===== config.mk =====
export PLATFORM = asap7
export DESIGN_NAME = sel_seq_ctrl_flat
export DESIGN_NICKNAME = d
export VERILOG_FILES = /design/src/rtl/sel_seq_ctrl_pkg.sv /design/src/rtl/sel_seq_ctrl_if.sv /design/src/rtl/sel_seq_ctrl_key_evt.sv /design/src/rtl/sel_seq_ctrl.sv /design/src/flat_wrapper.sv
export SDC_FILE = /design/constraint.sdc
export NUM_CORES = 1
export LEC_CHECK = 0
export ABC_CLOCK_PERIOD_IN_PS = 969
export BUFFER_PORTS_ARGS = -buffer_cell BUFx2_ASAP7_75t_R
export CORE_MARGIN = 1
export CORE_UTILIZATION = 52
export CORNER = TC
export CTS_CLUSTER_DIAMETER = 40
export DETAILED_ROUTE_END_ITERATION = 6
export PLACE_DENSITY = 0.74
export SLEW_MARGIN = 20
export SYNTH_ARGS = -nofsm -noshare
export SYNTH_HDL_FRONTEND = slang
export SYNTH_SLANG_ARGS = --single-unit

===== constraint.sdc =====
# times in ps, capacitances in fF
create_clock -name clk -period 969 [get_ports clk]
set_clock_uncertainty 15 [all_clocks]
set_input_delay 193.8 -clock clk [delete_from_list [all_inputs] [get_ports clk]]
set_output_delay 193.8 -clock clk [all_outputs]
set_load 2 [all_outputs]

===== src/rtl/sel_seq_ctrl_pkg.sv =====
// Shared phase codes, FSM state type and one-hot key helpers for the cell-selection sequencer.
package sel_pkg;

  localparam logic [1:0] ST_IDLE = 2'b00;
  localparam logic [1:0] ST_ROW  = 2'b01;
  localparam logic [1:0] ST_COL  = 2'b10;
  localparam logic [1:0] ST_CONF = 2'b11;

  // Encodings equal the phase codes so st can be driven straight from the state register.
  typedef enum logic [1:0] {
    S_IDLE = ST_IDLE,
    S_ROW  = ST_ROW,
    S_COL  = ST_COL,
    S_CONF = ST_CONF
  } state_t;

  function automatic logic is_onehot(input logic [3:0] k);
    case (k)
      4'b1000, 4'b0100, 4'b0010, 4'b0001: is_onehot = 1'b1;
      default:                            is_onehot = 1'b0;
    endcase
  endfunction

  // k[3] is key_one (index 0) down to k[0] is key_four (index 3).
  function automatic logic [1:0] onehot_idx(input logic [3:0] k);
    case (k)
      4'b1000: onehot_idx = 2'd0;
      4'b0100: onehot_idx = 2'd1;
      4'b0010: onehot_idx = 2'd2;
      4'b0001: onehot_idx = 2'd3;
      default: onehot_idx = 2'd0;
    endcase
  endfunction

endpackage


===== src/rtl/sel_seq_ctrl_if.sv =====
// Control/status bundle between the sequencer (slave) and its user (master).
interface sel_seq_ctrl_if;
  logic        start;
  logic        cancel;
  logic        clr_occ;
  logic        key_one;
  logic        key_two;
  logic        key_three;
  logic        key_four;
  logic [1:0]  st;
  logic        busy;
  logic [1:0]  cell_row;
  logic [1:0]  cell_col;
  logic        cell_valid;
  logic        err;
  logic [15:0] occ;

  modport master (
    output start, cancel, clr_occ, key_one, key_two, key_three, key_four,
    input  st, busy, cell_row, cell_col, cell_valid, err, occ
  );

  modport slave (
    input  start, cancel, clr_occ, key_one, key_two, key_three, key_four,
    output st, busy, cell_row, cell_col, cell_valid, err, occ
  );
endinterface


===== src/rtl/sel_seq_ctrl_key_evt.sv =====
// Key press detector: fires evt for one cycle when exactly one key goes down from all-released.
module key_evt
  import sel_pkg::*;
(
  input  logic       clk,
  input  logic       rst,
  input  logic [3:0] k,
  output logic       evt,
  output logic [1:0] idx
);

  logic [3:0] k_q;

  always_ff @(posedge clk) begin
    if (rst) k_q <= 4'b0;
    else     k_q <= k;
  end

  // Requiring k_q == 0 rejects held keys and roll-overs from a multi-key pattern.
  assign evt = is_onehot(k) && (k_q == 4'b0);
  assign idx = onehot_idx(k);

endmodule


===== src/rtl/sel_seq_ctrl.sv =====
// Row-then-column cell selection sequencer with occupancy tracking, abort and inactivity timeout.
// Build option SEL_OCC_CHECK_EN: reject selection of an already-occupied cell.
module sel_seq_ctrl
  import sel_pkg::*;
#(
  parameter int TIMEOUT_CYC = 50_000_000,
  parameter int TMR_W       = 26
) (
  input  logic          clk,
  input  logic          rst,
  sel_seq_ctrl_if.slave bus
);

  localparam logic [TMR_W-1:0] TMO_LAST = TMR_W'(TIMEOUT_CYC - 1);

  state_t           state, nxt;
  logic             evt;
  logic [1:0]       idx;
  logic [TMR_W-1:0] timer;
  logic [1:0]       row_r, col_r;
  logic [1:0]       cell_row_r, cell_col_r;
  logic             cell_valid_r, err_r;
  logic [15:0]      occ_r;
  logic             tmo, commit, reject, occ_hit;

  key_evt u_key_evt (
    .clk (clk),
    .rst (rst),
    .k   ({bus.key_one, bus.key_two, bus.key_three, bus.key_four}),
    .evt (evt),
    .idx (idx)
  );

`ifdef SEL_OCC_CHECK_EN
  assign occ_hit = occ_r[{row_r, col_r}];
`else
  assign occ_hit = 1'b0;
`endif

  always_ff @(posedge clk) begin
    if (rst) state <= S_IDLE;
    else     state <= nxt;
  end

  // Priority: cancel > timeout > key event.
  always_comb begin
    nxt    = state;
    tmo    = 1'b0;
    commit = 1'b0;
    reject = 1'b0;
    case (state)
      S_IDLE: if (bus.start) nxt = S_ROW;
      S_ROW: begin
        if (bus.cancel)              nxt = S_IDLE;
        else if (timer == TMO_LAST) begin nxt = S_IDLE; tmo = 1'b1; end
        else if (evt)                nxt = S_COL;
      end
      S_COL: begin
        if (bus.cancel)              nxt = S_IDLE;
        else if (timer == TMO_LAST) begin nxt = S_IDLE; tmo = 1'b1; end
        else if (evt)                nxt = S_CONF;
      end
      S_CONF: begin
        if (bus.cancel)   nxt = S_IDLE;
        else if (occ_hit) begin nxt = S_ROW;  reject = 1'b1; end
        else              begin nxt = S_IDLE; commit = 1'b1; end
      end
      default: nxt = S_IDLE;
    endcase
  end

  always_comb begin
    bus.st         = state;
    bus.busy       = (state != S_IDLE);
    bus.cell_row   = cell_row_r;
    bus.cell_col   = cell_col_r;
    bus.cell_valid = cell_valid_r;
    bus.err        = err_r;
    bus.occ        = occ_r;
  end

  always_ff @(posedge clk) begin
    if (rst) begin
      timer        <= '0;
      row_r        <= 2'd0;
      col_r        <= 2'd0;
      cell_row_r   <= 2'd0;
      cell_col_r   <= 2'd0;
      cell_valid_r <= 1'b0;
      err_r        <= 1'b0;
      occ_r        <= 16'h0;
    end else begin
      cell_valid_r <= commit;
      err_r        <= tmo | reject;
      // Any transition (event, timeout, cancel, reject) restarts the inactivity count.
      if ((state == S_ROW || state == S_COL) && nxt == state) timer <= timer + TMR_W'(1);
      else                                                    timer <= '0;
      if (state == S_ROW && nxt == S_COL)  row_r <= idx;
      if (state == S_COL && nxt == S_CONF) col_r <= idx;
      if (commit) begin
        cell_row_r <= row_r;
        cell_col_r <= col_r;
      end
      if (bus.clr_occ)  occ_r                 <= 16'h0;
      else if (commit)  occ_r[{row_r, col_r}] <= 1'b1;
    end
  end

endmodule


===== src/flat_wrapper.sv =====
// flat-port wrapper written by rule: the top's interface ports become plain ports
module sel_seq_ctrl_flat import sel_pkg::*;
#(
  parameter int TIMEOUT_CYC = 50_000_000,
  parameter int TMR_W       = 26
)
  (clk, rst, bus_start, bus_cancel, bus_clr_occ, bus_key_one, bus_key_two, bus_key_three, bus_key_four, bus_st, bus_busy, bus_cell_row, bus_cell_col, bus_cell_valid, bus_err, bus_occ);
  sel_seq_ctrl_if bus_i ();
  input  logic clk;
  input  logic rst;
  input wire logic [$bits(bus_i.start)-1:0] bus_start;
  input wire logic [$bits(bus_i.cancel)-1:0] bus_cancel;
  input wire logic [$bits(bus_i.clr_occ)-1:0] bus_clr_occ;
  input wire logic [$bits(bus_i.key_one)-1:0] bus_key_one;
  input wire logic [$bits(bus_i.key_two)-1:0] bus_key_two;
  input wire logic [$bits(bus_i.key_three)-1:0] bus_key_three;
  input wire logic [$bits(bus_i.key_four)-1:0] bus_key_four;
  output wire logic [$bits(bus_i.st)-1:0] bus_st;
  output wire logic [$bits(bus_i.busy)-1:0] bus_busy;
  output wire logic [$bits(bus_i.cell_row)-1:0] bus_cell_row;
  output wire logic [$bits(bus_i.cell_col)-1:0] bus_cell_col;
  output wire logic [$bits(bus_i.cell_valid)-1:0] bus_cell_valid;
  output wire logic [$bits(bus_i.err)-1:0] bus_err;
  output wire logic [$bits(bus_i.occ)-1:0] bus_occ;
  assign bus_i.start = bus_start;
  assign bus_i.cancel = bus_cancel;
  assign bus_i.clr_occ = bus_clr_occ;
  assign bus_i.key_one = bus_key_one;
  assign bus_i.key_two = bus_key_two;
  assign bus_i.key_three = bus_key_three;
  assign bus_i.key_four = bus_key_four;
  assign bus_st = bus_i.st;
  assign bus_busy = bus_i.busy;
  assign bus_cell_row = bus_i.cell_row;
  assign bus_cell_col = bus_i.cell_col;
  assign bus_cell_valid = bus_i.cell_valid;
  assign bus_err = bus_i.err;
  assign bus_occ = bus_i.occ;
  sel_seq_ctrl #(.TIMEOUT_CYC(TIMEOUT_CYC), .TMR_W(TMR_W)) u_core (.clk(clk), .rst(rst), .bus(bus_i));
endmodule

===== asap7_excerpts/config.mk =====
# Excerpt of asap7/config.mk
# The design's config.mk overrides what is set with ?=.
export DONT_USE_CELLS          = *x1p*_ASAP7* *xp*_ASAP7*
export DONT_USE_CELLS          += SDF* ICG*
export MIN_ROUTING_LAYER       ?= M2
export MIN_CLK_ROUTING_LAYER   ?= M4
export MAX_ROUTING_LAYER       ?= M7

===== asap7_excerpts/tech.lef =====
# Excerpt of asap7/lef/asap7_tech_1x_201209.lef
LAYER M2
  TYPE ROUTING ;
  DIRECTION HORIZONTAL ;
  WIDTH 0.018 ;
  PITCH 0.045 0.036 ;
END M2
LAYER M3
  TYPE ROUTING ;
  DIRECTION VERTICAL ;
  PITCH 0.036 ;
  WIDTH 0.018 ;
END M3
LAYER M4
  TYPE ROUTING ;
  DIRECTION HORIZONTAL ;
  PITCH 0.048 ;
  WIDTH 0.024 ;
END M4
LAYER M5
  TYPE ROUTING ;
  DIRECTION VERTICAL ;
  PITCH 0.048 ;
  WIDTH 0.024 ;
END M5
LAYER M6
  TYPE ROUTING ;
  DIRECTION HORIZONTAL ;
  PITCH 0.064 ;
  WIDTH 0.032 ;
END M6
LAYER M7
  TYPE ROUTING ;
  DIRECTION VERTICAL ;
  PITCH 0.064 ;
  WIDTH 0.032 ;
  TYPE ROUTING ;
  DIRECTION VERTICAL ;
END M7
# Excerpt of asap7/lef/asap7sc7p5t_28_R_1x_220121a.lef
SITE asap7sc7p5t
  CLASS CORE ;
  SIZE 0.054 BY 0.270 ;
END asap7sc7p5t

===== asap7_excerpts/setRC.tcl =====
# Excerpt of asap7/setRC.tcl
# kohm/um and fF/um, for estimates until the routed wires are extracted.
set_layer_rc -layer M2 -resistance 4.62311E-02 -capacitance 1.84542E-01
set_layer_rc -layer M3 -resistance 3.63251E-02 -capacitance 1.53955E-01
set_layer_rc -layer M4 -resistance 2.03083E-02 -capacitance 1.89434E-01
set_layer_rc -layer M5 -resistance 1.93005E-02 -capacitance 1.71593E-01
set_layer_rc -layer M6 -resistance 1.18619E-02 -capacitance 1.76146E-01
set_layer_rc -layer M7 -resistance 1.25311E-02 -capacitance 1.47030E-01
set_wire_rc -signal -resistance 3.23151E-02 -capacitance 1.73323E-01
set_wire_rc -clock -resistance 5.13971E-02 -capacitance 1.44549E-01

===== asap7_excerpts/cells.lib =====
/* Excerpt of the cell library that the flow read, with its values unchanged. Cells: for some kinds
   of gate, the type with the most total area after synthesis of run 1. Some cells of the worst
   setup path after synthesis of run 1 are included. Some of that path's arcs have their delay
   table, in full. Further tables are examples, with their first few index points only. Units and
   nominal conditions, the same in each file, are given once. Other cells, attributes and tables are
   omitted. */
/* asap7/lib/NLDM/asap7sc7p5t_INVBUF_RVT_TT_nldm_220122.lib.gz */
library (asap7sc7p5t_INVBUF_RVT_TT_nldm_211120) {
  delay_model : table_lookup;
  capacitive_load_unit (1,ff);
  leakage_power_unit : "1pW";
  time_unit : "1ps";
  voltage_unit : "1V";
  nom_temperature : 25;
  nom_voltage : 0.7;
  operating_conditions (PVT_0P7V_25C) {
    process : 1;
    temperature : 25;
    voltage : 0.7;
  }
  lu_table_template (delay_template_7x7_x1) {
    variable_1 : input_net_transition;
    variable_2 : total_output_net_capacitance;
  }
  cell (BUFx2_ASAP7_75t_R) {
    area : 0.0729;
    pin (Y) {
      direction : output;
      function : "A";
      max_capacitance : 92.16;
      timing () {
        related_pin : "A";
        timing_sense : positive_unate;
        timing_type : combinational;
        cell_rise (delay_template_7x7_x1) {
          index_1 ("5, 10, 20, 40, 80, 160, 320");
          index_2 ("1.44, 2.88, 5.76, 11.52, 23.04, 46.08, 92.16");
          values ( \
            "17.1391, 20.4947, 26.5415, 38.1179, 60.9729, 106.576, 197.685", \
            "18.9382, 22.2233, 28.3809, 39.8884, 62.7182, 108.327, 199.436", \
            "22.2077, 25.515, 31.5351, 43.0399, 65.9169, 111.526, 202.637", \
            "27.6291, 31.04, 37.1229, 48.6769, 71.4952, 117.088, 208.215", \
            "34.9755, 38.488, 44.615, 56.2311, 79.1033, 124.755, 215.846", \
            "44.65, 48.4698, 54.6971, 66.3408, 89.2373, 135.164, 226.117", \
            "56.8816, 61.3067, 67.9985, 79.7046, 102.412, 148.057, 239.265" \
          );
        }
      }
    }
    pin (A) {
      direction : input;
      capacitance : 0.534279;
      rise_capacitance : 0.534279;
      fall_capacitance : 0.53423;
    }
  }
  cell (INVx1_ASAP7_75t_R) {
    area : 0.04374;
    leakage_power () {
      value : 51.1588;
    }
    pin (Y) {
      direction : output;
      function : "!A";
      max_capacitance : 46.08;
    }
    pin (A) {
      direction : input;
      capacitance : 0.619928;
      rise_capacitance : 0.619928;
      fall_capacitance : 0.619647;
    }
  }
}
/* asap7/lib/NLDM/asap7sc7p5t_SEQ_RVT_TT_nldm_220123.lib */
library (asap7sc7p5t_SEQ_RVT_TT_nldm_220123) {
  power_lut_template (passive_power_template_7x1) {
    variable_1 : input_transition_time;
  }
  cell (DFFHQNx1_ASAP7_75t_R) {
    area : 0.2916;
    leakage_power () {
      value : 229.737;
    }
    pin (QN) {
      direction : output;
      function : "IQN";
      max_capacitance : 46.08;
    }
    pin (CLK) {
      direction : input;
      capacitance : 0.474736;
      rise_capacitance : 0.474467;
      fall_capacitance : 0.474736;
      internal_power () {
        when : "(!D * !QN)";
        fall_power (passive_power_template_7x1) {
          index_1 ("5, 10");
          values ( \
            "0.573837, 0.570405" \
          );
        }
      }
    }
    pin (D) {
      direction : input;
      capacitance : 0.558822;
      rise_capacitance : 0.558822;
      fall_capacitance : 0.555706;
    }
    ff (IQN,IQNN) {
      clocked_on : "CLK";
      next_state : "!D";
    }
  }
}
/* asap7/lib/NLDM/asap7sc7p5t_SIMPLE_RVT_TT_nldm_211120.lib.gz */
library (asap7sc7p5t_SIMPLE_RVT_TT_nldm_211120) {
  lu_table_template (delay_template_7x7_x1) {
    variable_1 : input_net_transition;
    variable_2 : total_output_net_capacitance;
  }
  power_lut_template (power_template_7x7_x1) {
    variable_1 : input_transition_time;
    variable_2 : total_output_net_capacitance;
  }
  cell (AND3x1_ASAP7_75t_R) {
    area : 0.08748;
    leakage_power () {
      value : 100.76;
    }
    pin (Y) {
      direction : output;
      function : "(A * B * C)";
      max_capacitance : 46.08;
      internal_power () {
        related_pin : "C";
        rise_power (power_template_7x7_x1) {
          index_1 ("5, 10");
          index_2 ("0.72, 1.44");
          values ( \
            "0.0961498, 0.100344", \
            "0.092988, 0.09699" \
          );
        }
      }
    }
    pin (A) {
      direction : input;
      capacitance : 0.589755;
      rise_capacitance : 0.589102;
      fall_capacitance : 0.589755;
    }
    pin (B) {
      direction : input;
      capacitance : 0.553015;
      rise_capacitance : 0.553015;
      fall_capacitance : 0.541101;
    }
    pin (C) {
      direction : input;
      capacitance : 0.55229;
      rise_capacitance : 0.55229;
      fall_capacitance : 0.539277;
    }
  }
  cell (AND3x2_ASAP7_75t_R) {
    area : 0.10206;
    pin (Y) {
      direction : output;
      function : "(A * B * C)";
      max_capacitance : 92.16;
      timing () {
        related_pin : "A";
        timing_sense : positive_unate;
        timing_type : combinational;
        cell_rise (delay_template_7x7_x1) {
          index_1 ("5, 10, 20, 40, 80, 160, 320");
          index_2 ("1.44, 2.88, 5.76, 11.52, 23.04, 46.08, 92.16");
          values ( \
            "26.8962, 31.1326, 38.1513, 50.4674, 73.7092, 119.483, 210.722", \
            "28.2226, 32.5626, 39.611, 51.8235, 75.1165, 120.817, 212.08", \
            "31.0709, 35.2807, 42.2934, 54.6271, 77.883, 123.658, 214.906", \
            "36.7671, 40.9843, 48.0089, 60.3513, 83.6053, 129.39, 220.644", \
            "45.1883, 49.5315, 56.6829, 69.2757, 92.564, 138.364, 229.634", \
            "56.9629, 61.4955, 68.6045, 81.1949, 104.723, 150.466, 242.074", \
            "72.672, 77.6638, 85.2566, 97.9025, 121.205, 167.017, 258.846" \
          );
        }
      }
    }
    pin (A) {
      direction : input;
      capacitance : 0.590458;
      rise_capacitance : 0.589166;
      fall_capacitance : 0.590458;
    }
    pin (B) {
      direction : input;
      capacitance : 0.550805;
      rise_capacitance : 0.550805;
      fall_capacitance : 0.539369;
    }
    pin (C) {
      direction : input;
      capacitance : 0.584114;
      rise_capacitance : 0.584114;
      fall_capacitance : 0.571866;
    }
  }
  cell (NAND2x1_ASAP7_75t_R) {
    area : 0.08748;
    leakage_power () {
      value : 91.2355;
    }
    pin (Y) {
      direction : output;
      function : "(!A) + (!B)";
      max_capacitance : 46.08;
    }
    pin (A) {
      direction : input;
      capacitance : 0.990183;
      rise_capacitance : 0.990183;
      fall_capacitance : 0.953971;
    }
    pin (B) {
      direction : input;
      capacitance : 0.990331;
      rise_capacitance : 0.988843;
      fall_capacitance : 0.990331;
    }
  }
  cell (OR3x1_ASAP7_75t_R) {
    area : 0.08748;
    leakage_power () {
      value : 98.7865;
    }
    pin (Y) {
      direction : output;
      function : "(A) + (B) + (C)";
      max_capacitance : 46.08;
      timing () {
        related_pin : "C";
        timing_sense : positive_unate;
        timing_type : combinational;
        cell_rise (delay_template_7x7_x1) {
          index_1 ("5, 10, 20, 40, 80, 160, 320");
          index_2 ("0.72, 1.44, 2.88, 5.76, 11.52, 23.04, 46.08");
          values ( \
            "14.2553, 17.3658, 23.2396, 34.7111, 57.4736, 102.87, 193.593", \
            "16.0139, 19.159, 25.0419, 36.5235, 59.279, 104.677, 195.392", \
            "19.1532, 22.2542, 28.1275, 39.6234, 62.4006, 107.812, 198.546", \
            "23.645, 26.787, 32.7036, 44.2243, 67.0239, 112.446, 203.179", \
            "29.68, 32.863, 38.6719, 50.3791, 73.158, 118.585, 209.32", \
            "37.4762, 40.8174, 46.7366, 58.2082, 81.0515, 126.735, 217.438", \
            "46.9761, 50.6463, 56.7742, 68.2082, 91.0297, 136.649, 227.424" \
          );
        }
      }
    }
    pin (A) {
      direction : input;
      capacitance : 0.591509;
      rise_capacitance : 0.591509;
      fall_capacitance : 0.589412;
    }
    pin (B) {
      direction : input;
      capacitance : 0.553062;
      rise_capacitance : 0.541743;
      fall_capacitance : 0.553062;
    }
    pin (C) {
      direction : input;
      capacitance : 0.553348;
      rise_capacitance : 0.540973;
      fall_capacitance : 0.553348;
    }
  }
}

# Cells and area after synthesis of run 1, for the excerpt's cell types
# lib_cell count total_area_um2
set synth_cell_usage {}
lappend synth_cell_usage {DFFHQNx1 58 16.913}
lappend synth_cell_usage {AND3x1 25 2.187}
lappend synth_cell_usage {NAND2x1 25 2.187}
lappend synth_cell_usage {INVx1 40 1.750}
lappend synth_cell_usage {OR3x1 18 1.575}
lappend synth_cell_usage {BUFx2 10 0.729}
lappend synth_cell_usage {AND3x2 1 0.102}
lappend synth_cell_usage {{types not in the excerpt (22)} 101 10.848}
lappend synth_cell_usage {total 278 36.290}

# Slew, load and delay along the worst setup path after synthesis of run 1
# Ideal clock, no wire load.
dict set report synth_launch {
  kind {input to register}
  port_arrival_ps 193.8
}
# lib_cell pins edge_in_out input_slew_ps load_fF arc_delay_ps out_arrival_ps
set synth_path_arcs {}
lappend synth_path_arcs {XNOR2x2 A->Y fall->rise 0.0 0.54 25.5 219.3}
lappend synth_path_arcs {OR3x1 C->Y rise->rise 8.8 2.05 21.2 240.5}
lappend synth_path_arcs {AO31x2 A2->Y rise->rise 21.1 3.14 29.0 269.5}
lappend synth_path_arcs {AND3x1 B->Y rise->rise 20.4 4.24 42.2 311.7}
lappend synth_path_arcs {BUFx2 A->Y rise->rise 42.3 5.84 37.7 349.4}
lappend synth_path_arcs {AND3x2 A->Y rise->rise 29.8 0.56 31.3 380.7}
dict set report synth_capture {
  t_arrival_ps 380.7
  required_time_ps 933.8
  setup_slack_ps 553.1
}

==> results of run 1 <==
-- area by class of cell --
| cell class | count | area, µm² |
|---|---|---|
| multi-input combinational | 168 | 16.66 |
| sequential | 58 | 16.91 |
| timing repair buffer | 33 | 2.406 |
| clock buffer | 16 | 1.560 |
| fill | 380 | 26.32 |
| inverter | 40 | 1.750 |
| tap | 60 | 1.750 |
-- report_power, final --
part	switching, mW	internal (mW)
clock network	0.0244	0.0254
logic	0.00285	0.00209
registers	0.000367	0.0707
-- metal layers --
layer / GRT usage / wire length, µm / vias up / share of wire
M1: - / - / 981 / -
M2: 0.1432 / 238 / 1180 / 0.45
M5: 0.02901 / 19 / 0 / 0.036
M6: 0 / 0 / 0 / 0
M3: 0.1185 / 240 / 96 / 0.45
M7: 0 / 0 / - / 0
M4: 0.02008 / 33 / 29 / 0.062
-- flip-flops by register name, summed over array words and instances, names as in the netlist --
name	count
u_core.bus.cell_row	2
u_core.col_r	2
u_core.row_r	2
u_core.bus.cell_valid	1
u_core.bus.occ	16
u_core.timer	26
u_core.bus.cell_col	2
u_core.u_key_evt.k_q	4
u_core.bus.st	2
u_core.bus.err	1
-- worst reg2reg max path, delay by kind of cell (launching register included) --
family	cells	stage delay, ps
flops	1	72
buf+inv	1	14
simple gates	4	216
compound gates	1	80
-- cells by family (layout without fill, tap and decap cells) --
| kind of cell | Yosys count | count (layout) | synth area share |
|---|---|---|---|
| and+or+nand+nor | 126 | 126 | 0.3170 |
| DFF | 58 | 58 | 0.4661 |
| buffers and inverters | 52 | 89 | 0.07473 |
| AOI/OAI and AO/OA | 35 | 35 | 0.1109 |
| xor gates and xnor gates | 7 | 7 | 0.03134 |
-- cells in the mapped netlist --
cell type,instances
DFFHQNx1,58
INVx1,40
AND3x1,25
NAND2x1,25
OR3x1,18
NOR2x1,15
OA21x2,12
OR2x2,11
OR4x1,11
AND2x2,10
BUFx2,10
AOI21x1,6
OA211x2,6
OAI21x1,6
AND4x1,4
OR5x1,3
XNOR2x2,3
XOR2x2,3
AO21x1,2
AND2x4,1
AND3x2,1
AND5x1,1
AO31x2,1
AO32x1,1
AOI211x1,1
BUFx3,1
BUFx6f,1
NOR3x1,1
XNOR2x1,1
-- per-stage QoR --
step	setup slack (ps)	std cells	instance area [µm²]
after CTS	536.3	375	41.04
after detailed placement	474.9	359	39.48
after floorplan	553.1	278	36.29
final	535.0	375	41.04
after global placement	477.3	359	39.48
after global routing	528.9	375	41.04
-- worst max-delay path by stage --
stage | from | endpoint | slack [ps]
after detailed placement | bus_key_four | u_core.timer[15]$_SDFF_PP0_ | 475
after floorplan | bus_key_four | u_core.timer[19]$_SDFF_PP0_ | 553
after CTS | bus_key_four | u_core.timer[15]$_SDFF_PP0_ | 536
final | bus_key_four | u_core.timer[15]$_SDFF_PP0_ | 535
after global routing | bus_key_four | u_core.timer[15]$_SDFF_PP0_ | 529
after global placement | bus_key_four | u_core.timer[15]$_SDFF_PP0_ | 477
==> qor.csv, run 1 <==
metric,value,unit
slew_viol_final,0,
end_kind,flip-flop,
grt.overflow.total,0,
fin_util,0.6093,
die_height,10.35,µm
antenna_left,0,
synth_top_area_frac,0.4661,
ys_warn_count,1,
path_depth,6,
avgViaCountPerCell,6.096,
wl,531,µm
peakVddDrop,0.6109,mV
worstPathRequired,1006,ps
drt_iter0_markers,76,
rr_endpoint,u_core.timer[15]$_SDFF_PP0_,
routabilityCongestion,0.5329,
hold_viol,0,
clock-sinks,58,
firstDrtPassIters,2,
cts-resized-gates,0,
worstHoldStart,u_core.bus.occ[7]$_SDFFE_PP0P_,
fin_crit_sh,0.4479,
hold-path-endpoint,u_core.bus.occ[7]$_SDFFE_PP0P_,
initial_core_util,0.5387,
critPathMaxFanout,26,
synth.distinct_cells,29,
p_per_area,3066,nW/µm²
slew_headroom,0.4548,
top_level_ports,34,
cts_buffers,9,
drc_errors,0,
synth_cells,278,
synth_largest_area_cell,DFFHQNx1,
hold_depth,1,
layout_commonest_cell,DFFHQNx1,
critPathSlowestCell,OA211x2,
grt_max_degree,27,
cpLargestDelayFamily,simple AND/OR/NAND/NOR gates,
drv_cap,0,
syn_avg_cell_area,0.1305,µm²
max-clock-path-buffers,2,
outcome,"finished, final reports clean",
tritoncts,done,
portBuffers,33,
worst_pin_slew,174.5,ps
vias,2286,
most-common-layout-cells,"DFFHQNx1, BUFx2, INVx1",
setup_violations,0,
cpPeakStageDelay,77,ps
grt_pass1_wl,905,µm
critical_path_class,in -> reg,
finalPower,0.1259,mW
p_leak,37.32,nW
grt_pass1_vias,2168,
cts_root_buffer,BUFx2,
finalSetupTns,0,ps
crit_path_cell_trace,BUFx2 -> XNOR2x2 -> OR3x1 -> AO31x2 -> AND3x1 -> OA211x2,
clk_latency,60,ps
hold_buffers,0,
grt_usage,0.06338,
synth_seq_area_share,0.4661,
fp-row-count,30,
worstSetupStartpointType,input port,
syn_to_final_growth,13.10,%
core_area,67.36,µm²
cts_setup_buffers,0,
fmax,2.304,GHz
rsz0062_at_grt,false,
avgRoutedWirePerCell,1.416,µm
die-area,107.2,µm²
antenna_cells,0,
ff2ff_path_depth,6,
holdWs,37.66,ps
nets,319,
path_clk_slew,28,ps
min_period,434.0,ps
hpwlAfterDp,379.2,µm
hold_class,reg -> reg,
ff2ff_setup_slack,566,ps
r2r-start,u_core.timer[0]$_SDFF_PP0_,
crit_arrival,471,ps
netlist_area,36.29,µm²
layout-drive-gt1-share,0.3079,
netlist_top_cells_area,"DFFHQNx1, AND3x1, NAND2x1",
cts.htree.levels,3,
synth-seq-cells,58,
fp.dieW,10.35,µm
syn_nets,287,
cp.buffers_inverters,1,
(Power assumes the default switching activity.)
==> run 2, diff against run 1 <==
- ABC_CLOCK_PERIOD_IN_PS: 969 -> 430
- clock period: 969 -> 430 ps (I/O delays scaled with it)
==> run 2 against run 1 <==
Against the previous run:
- die area did not move
- flip-flop and latch count did not move
- via count rose by 1.5%
- wire length fell by 1.5%
- critical path depth did not move
- first-iteration DRC count fell by 18%
- critical endpoint is now u_core.timer[19]$_SDFF_PP0_
- highest routed layer unchanged
==> qor.csv, run 2 (same netlist as run 1, synthesis figures left out) <==
metric,value,unit,change
setup_violations,0,,unchanged
slew_viol_final,0,,unchanged
fmax,2.757,GHz,
grt_max_degree,17,,was 27
syn_to_final_growth,13.54,%,was 13.10%
outcome,"finished, final reports clean",,unchanged
ff2ff_path_depth,6,,unchanged
critical_path_class,reg -> reg,,was in -> reg
cts-resized-gates,0,,unchanged
worstPathRequired,462,ps,was 1006 ps
slew_headroom,0.6727,,was 0.4548
avgViaCountPerCell,6.187,,was 6.096
cts_setup_buffers,0,,unchanged
die-area,107.2,µm²,unchanged
most-common-layout-cells,"DFFHQNx1, BUFx2, INVx1",,unchanged
grt_busiest_layer,M2,,unchanged
tritoncts,done,,unchanged
critPathMaxFanout,9,,was 26
grt.overflow.total,0,,unchanged
peakVddDrop,1.475,mV,was 0.6109 mV
drc_errors,0,,unchanged
crit_arrival,395,ps,was 471 ps
cts_buffers,9,,unchanged
path_clk_slew,28,ps,about the same
max_flop_register,u_core.timer,,unchanged
clock-sinks,58,,unchanged
antenna_cells,0,,unchanged
layout_commonest_cell,DFFHQNx1,,unchanged
drt_iter0_markers,62,,was 76
hpwlAfterDp,387.2,µm,was 379.2 µm
hold_viol,0,,unchanged
hold_depth,2,,was 1
avgRoutedWirePerCell,1.395,µm,was 1.416 µm
antenna_left,0,,unchanged
m3_usage,0.1056,,was 0.1185
worstSetupStartpointType,flip-flop,,was input port
r2r-start,u_core.timer[0]$_SDFF_PP0_,,unchanged
layout-drive-gt1-share,0.3079,,unchanged
min_period,362.7,ps,
cts_root_buffer,BUFx2,,unchanged
place_ws,69.25,ps,was 474.9 ps
clk_latency,61,ps,was 60 ps
rsz0062_at_grt,false,,unchanged
firstDrtPassIters,2,,unchanged
p_leak,37.78,nW,was 37.32 nW
fp-row-count,30,,unchanged
largest_reg_flops,26,,unchanged
initial_core_util,0.5387,,unchanged
finalSetupTns,0,ps,unchanged
critPathCapture,u_core.timer[19]$_SDFF_PP0_,,was u_core.timer[15]$_SDFF_PP0_
wl,523,µm,was 531 µm
grt_usage,0.06398,,was 0.06338
worst_pin_slew,104.7,ps,was 174.5 ps
n_fill_cell,382,,was 380
cts.htree.levels,3,,unchanged
end_kind,flip-flop,,unchanged
ff2ff_setup_slack,67,ps,was 566 ps
drv_cap,0,,unchanged
grt_pass1_wl,899,µm,was 905 µm
die_height,10.35,µm,unchanged
hold_buffers,0,,unchanged
vias,2320,,was 2286
fin_crit_sh,0.8436,,
fp.dieW,10.35,µm,unchanged
rr_endpoint,u_core.timer[19]$_SDFF_PP0_,,was u_core.timer[15]$_SDFF_PP0_
grt_pass1_vias,2114,,was 2168
worstSetupStartpoint,u_core.timer[0]$_SDFF_PP0_,,was bus_key_four
routabilityCongestion,0.5204,,was 0.5329
final.setup.worst_slack,67.26,ps,was 535.0 ps
p_per_area,6959,nW/µm²,was 3066 nW/µm²
max-clock-path-buffers,2,,unchanged
portBuffers,33,,unchanged
core_area,67.36,µm²,unchanged
nets,320,,was 319
grtUsagem4,0.02380,,was 0.02008
m2_usage,0.1562,,was 0.1432
holdWs,32.45,ps,was 37.66 ps
top_level_ports,34,,unchanged
hold_class,in -> reg,,was reg -> reg
[run 2: cell types whose count changed in the layout (fill, tap and decap cells not counted)]
cell	before	now
BUFx10	2	3
BUFx2	44	43
BUFx4f	3	2
BUFx6f	0	1
[run 2: layout make-up]
cell class / count / area [µm²] / share of cell area
Clock buffer: 15 / 1.575 / 0.03822
Inverter: 40 / 1.750 / 0.04246
Multi-Input combinational cell: 168 / 16.66 / 0.4045
Sequential cell: 58 / 16.91 / 0.4105
Tap cell: 60 / 1.750 / 0.04246
Timing Repair Buffer: 34 / 2.552 / 0.06192
[run 2: metal layers]
metal  vias to the layer above  routed length (µm)
M4                          32                  42
M3                         118                 228
M5                           0                  18
M1                         981                   -
M7                           -                   0
M2                        1189                 234
M6                           0                   0
[run 2: worst min-delay path by stage]
stage	startpoint	to	slack, ps
finish	bus_key_one	u_core.u_key_evt.k_q[3]$_SDFF_PP0_	32
global route	bus_key_one	u_core.u_key_evt.k_q[3]$_SDFF_PP0_	29
CTS	bus_key_one	u_core.u_key_evt.k_q[3]$_SDFF_PP0_	31
detailed placement	u_core.bus.occ[7]$_SDFFE_PP0P_	u_core.bus.occ[7]$_SDFFE_PP0P_	39
global placement	u_core.bus.occ[7]$_SDFFE_PP0P_	u_core.bus.occ[7]$_SDFFE_PP0P_	39
floorplan	u_core.bus.occ[14]$_SDFFE_PP0P_	u_core.bus.occ[14]$_SDFFE_PP0P_	37
[run 2: report_power, final]
| part | leakage [nW] | internal, mW | switching (mW) |
|---|---|---|---|
| combinational | 23.2 | 0.00489 | 0.00653 |
| clock | 1.88 | 0.0605 | 0.0547 |
| sequential | 12.7 | 0.159 | 0.000818 |
| total | 37.8 | 0.225 | 0.0620 |
[run 2: through the flow]
stage | utilization | power (mW) | instance area, µm² | cells
2_1_floorplan | - | 0.1756 | 36.29 | 278
4_1_cts | 0.6117 | 0.2881 | 41.20 | 375
5_1_grt | 0.6117 | 0.2935 | 41.20 | 375
3_5_place_dp | 0.5883 | 0.1786 | 39.63 | 360
6_report | 0.6117 | 0.2867 | 41.20 | 375
3_3_place_gp | 0.5883 | 0.1785 | 39.63 | 360
[run 2: critical path, stage by stage (launching register included)]
cell and delay (ps):
DFFHQNx1 70, OR5x1 65, OR4x1 70, OR3x1 48
OR3x1 37, NAND2x1 13, AND3x2 28
==> run 3, diff against run 2 <==
- ABC_CLOCK_PERIOD_IN_PS: 430 -> 340
- clock period: 430 -> 340 ps (I/O delays scaled with it)
==> run 3 against run 2 <==
Against the previous run:
- non-clock buffer count grew 15
- cell count grew 4.3%
- via count grew 2.2%
- sequential share of layout area shrank 1.5 points
- register-to-register slack lost 51 ps
==> qor.csv, run 3 (same netlist as run 1, synthesis figures left out) <==
metric,value,unit,change
outcome,"finished, final reports clean",,unchanged
crit_arrival,357,ps,was 395 ps
clk_latency,61,ps,about the same
avgRoutedWirePerCell,1.376,µm,was 1.395 µm
cts_root_buffer,BUFx2,,unchanged
final.setup.worst_slack,16.08,ps,was 67.26 ps
syn_to_final_growth,17.88,%,was 13.54%
drv_cap,0,,unchanged
tritoncts,done,,unchanged
antenna_cells,0,,unchanged
finalPower,0.3815,mW,was 0.2867 mW
core_area,67.36,µm²,unchanged
most-common-layout-cells,"DFFHQNx1, BUFx2, INVx1",,unchanged
largest_reg_flops,26,,unchanged
hold_buffers,0,,unchanged
worst_pin_slew,92.60,ps,was 104.7 ps
grt.overflow.total,0,,unchanged
p_leak,41.32,nW,was 37.78 nW
fin_crit_sh,0.9527,,was 0.8436
slew_viol_final,0,,unchanged
grt_pass1_wl,915,µm,was 899 µm
place_ws,18.93,ps,was 69.25 ps
slew_headroom,0.7106,,was 0.6727
die_height,10.35,µm,unchanged
firstDrtPassIters,2,,unchanged
avgViaCountPerCell,6.064,,was 6.187
wl,538,µm,was 523 µm
drc_errors,0,,unchanged
drt_iter0_markers,37,,was 62
critPathMaxFanout,7,,was 9
layout_commonest_cell,DFFHQNx1,,unchanged
worstSetupStartpointType,flip-flop,,unchanged
p_per_area,8918,nW/µm²,was 6959 nW/µm²
path_clk_slew,31,ps,was 28 ps
cts_buffers,9,,unchanged
dp.cells,375,,was 360
final_cells,391,,was 375
fin_util,0.6351,,was 0.6117
n_fill_cell,364,,was 382
place_area,40.94,µm²,was 39.63 µm²
end_kind,flip-flop,,unchanged
max-clock-path-buffers,2,,unchanged
setup_violations,0,,unchanged
routabilityCongestion,0.5200,,was 0.5204
clock-sinks,58,,unchanged
fmax,3.087,GHz,was 2.757 GHz
finalInstanceArea,42.78,µm²,was 41.20 µm²
max_flop_register,u_core.timer,,unchanged
holdWs,10.72,ps,was 32.45 ps
cts-resized-gates,0,,unchanged
worstPathRequired,373,ps,was 462 ps
critical_path_class,reg -> reg,,unchanged
cts.htree.levels,3,,unchanged
top_level_ports,34,,unchanged
fp-row-count,30,,unchanged
die-area,107.2,µm²,unchanged
finalSetupTns,0,ps,unchanged
antenna_left,0,,unchanged
fp.dieW,10.35,µm,unchanged
hold_class,in -> reg,,unchanged
peakVddDrop,2.423,mV,was 1.475 mV
vias,2371,,was 2320
hold_viol,0,,unchanged
grt_pass1_vias,2223,,was 2114
grt_max_degree,27,,was 17
cts_setup_buffers,0,,unchanged
portBuffers,33,,unchanged
nets,335,,was 320
layout-drive-gt1-share,0.3414,,was 0.3079
initial_core_util,0.5387,,unchanged
min_period,323.9,ps,was 362.7 ps
rsz0062_at_grt,false,,unchanged
hpwlAfterDp,404.7,µm,was 387.2 µm
grt_usage,0.06476,,was 0.06398
run 3: layout make-up:
| type | instances | area, µm² | area share |
|---|---|---|---|
| multi-input cells | 168 | 16.66 | 0.3896 |
| flip-flops and latches | 58 | 16.91 | 0.3954 |
| inverters | 40 | 1.750 | 0.04090 |
| clock buffers | 14 | 1.691 | 0.03954 |
| well taps | 60 | 1.750 | 0.04090 |
| repair buffers | 49 | 3.864 | 0.09032 |
| clock inverters | 2 | 0.1458 | 0.003408 |
run 3: critical path, cell delays in order (launching register included):
cell	delay, ps
DFFHQNx1	59
OR5x1	53
OR4x1	57
OR3x1	46
OR3x1	38
NAND2x1	13
AND3x2	29
run 3: power breakdown:
| group | total, mW | switching [mW] | internal, mW |
|---|---|---|---|
| logic | 0.0147 | 0.00834 | 0.00635 |
| clock network | 0.164 | 0.0741 | 0.0904 |
| registers | 0.202 | 0.000925 | 0.201 |
| total | 0.381 | 0.0833 | 0.298 |
run 3: worst paths after layout:
kind                                  startpoint                                to  slack, ps  cells past startpoint
setup reg to reg      u_core.timer[4]$_SDFF_PP0_       u_core.timer[19]$_SDFF_PP0_         16                      6
hold / removal                               rst  u_core.bus.cell_valid$_SDFF_PP0_         11                      2
setup / recovery      u_core.timer[4]$_SDFF_PP0_       u_core.timer[19]$_SDFF_PP0_         16                      6
hold reg to reg   u_core.bus.occ[7]$_SDFFE_PP0P_    u_core.bus.occ[7]$_SDFFE_PP0P_         38                      1
run 3: metal layers:
metal  track usage  up-vias  routed length (µm)
M7               0        -                   0
M2          0.1511     1220                 242
M5         0.02592        0                  20
M1               -     1012                   -
M3          0.1168      113                 236
M6               0        0                   0
M4         0.02492       26                  39
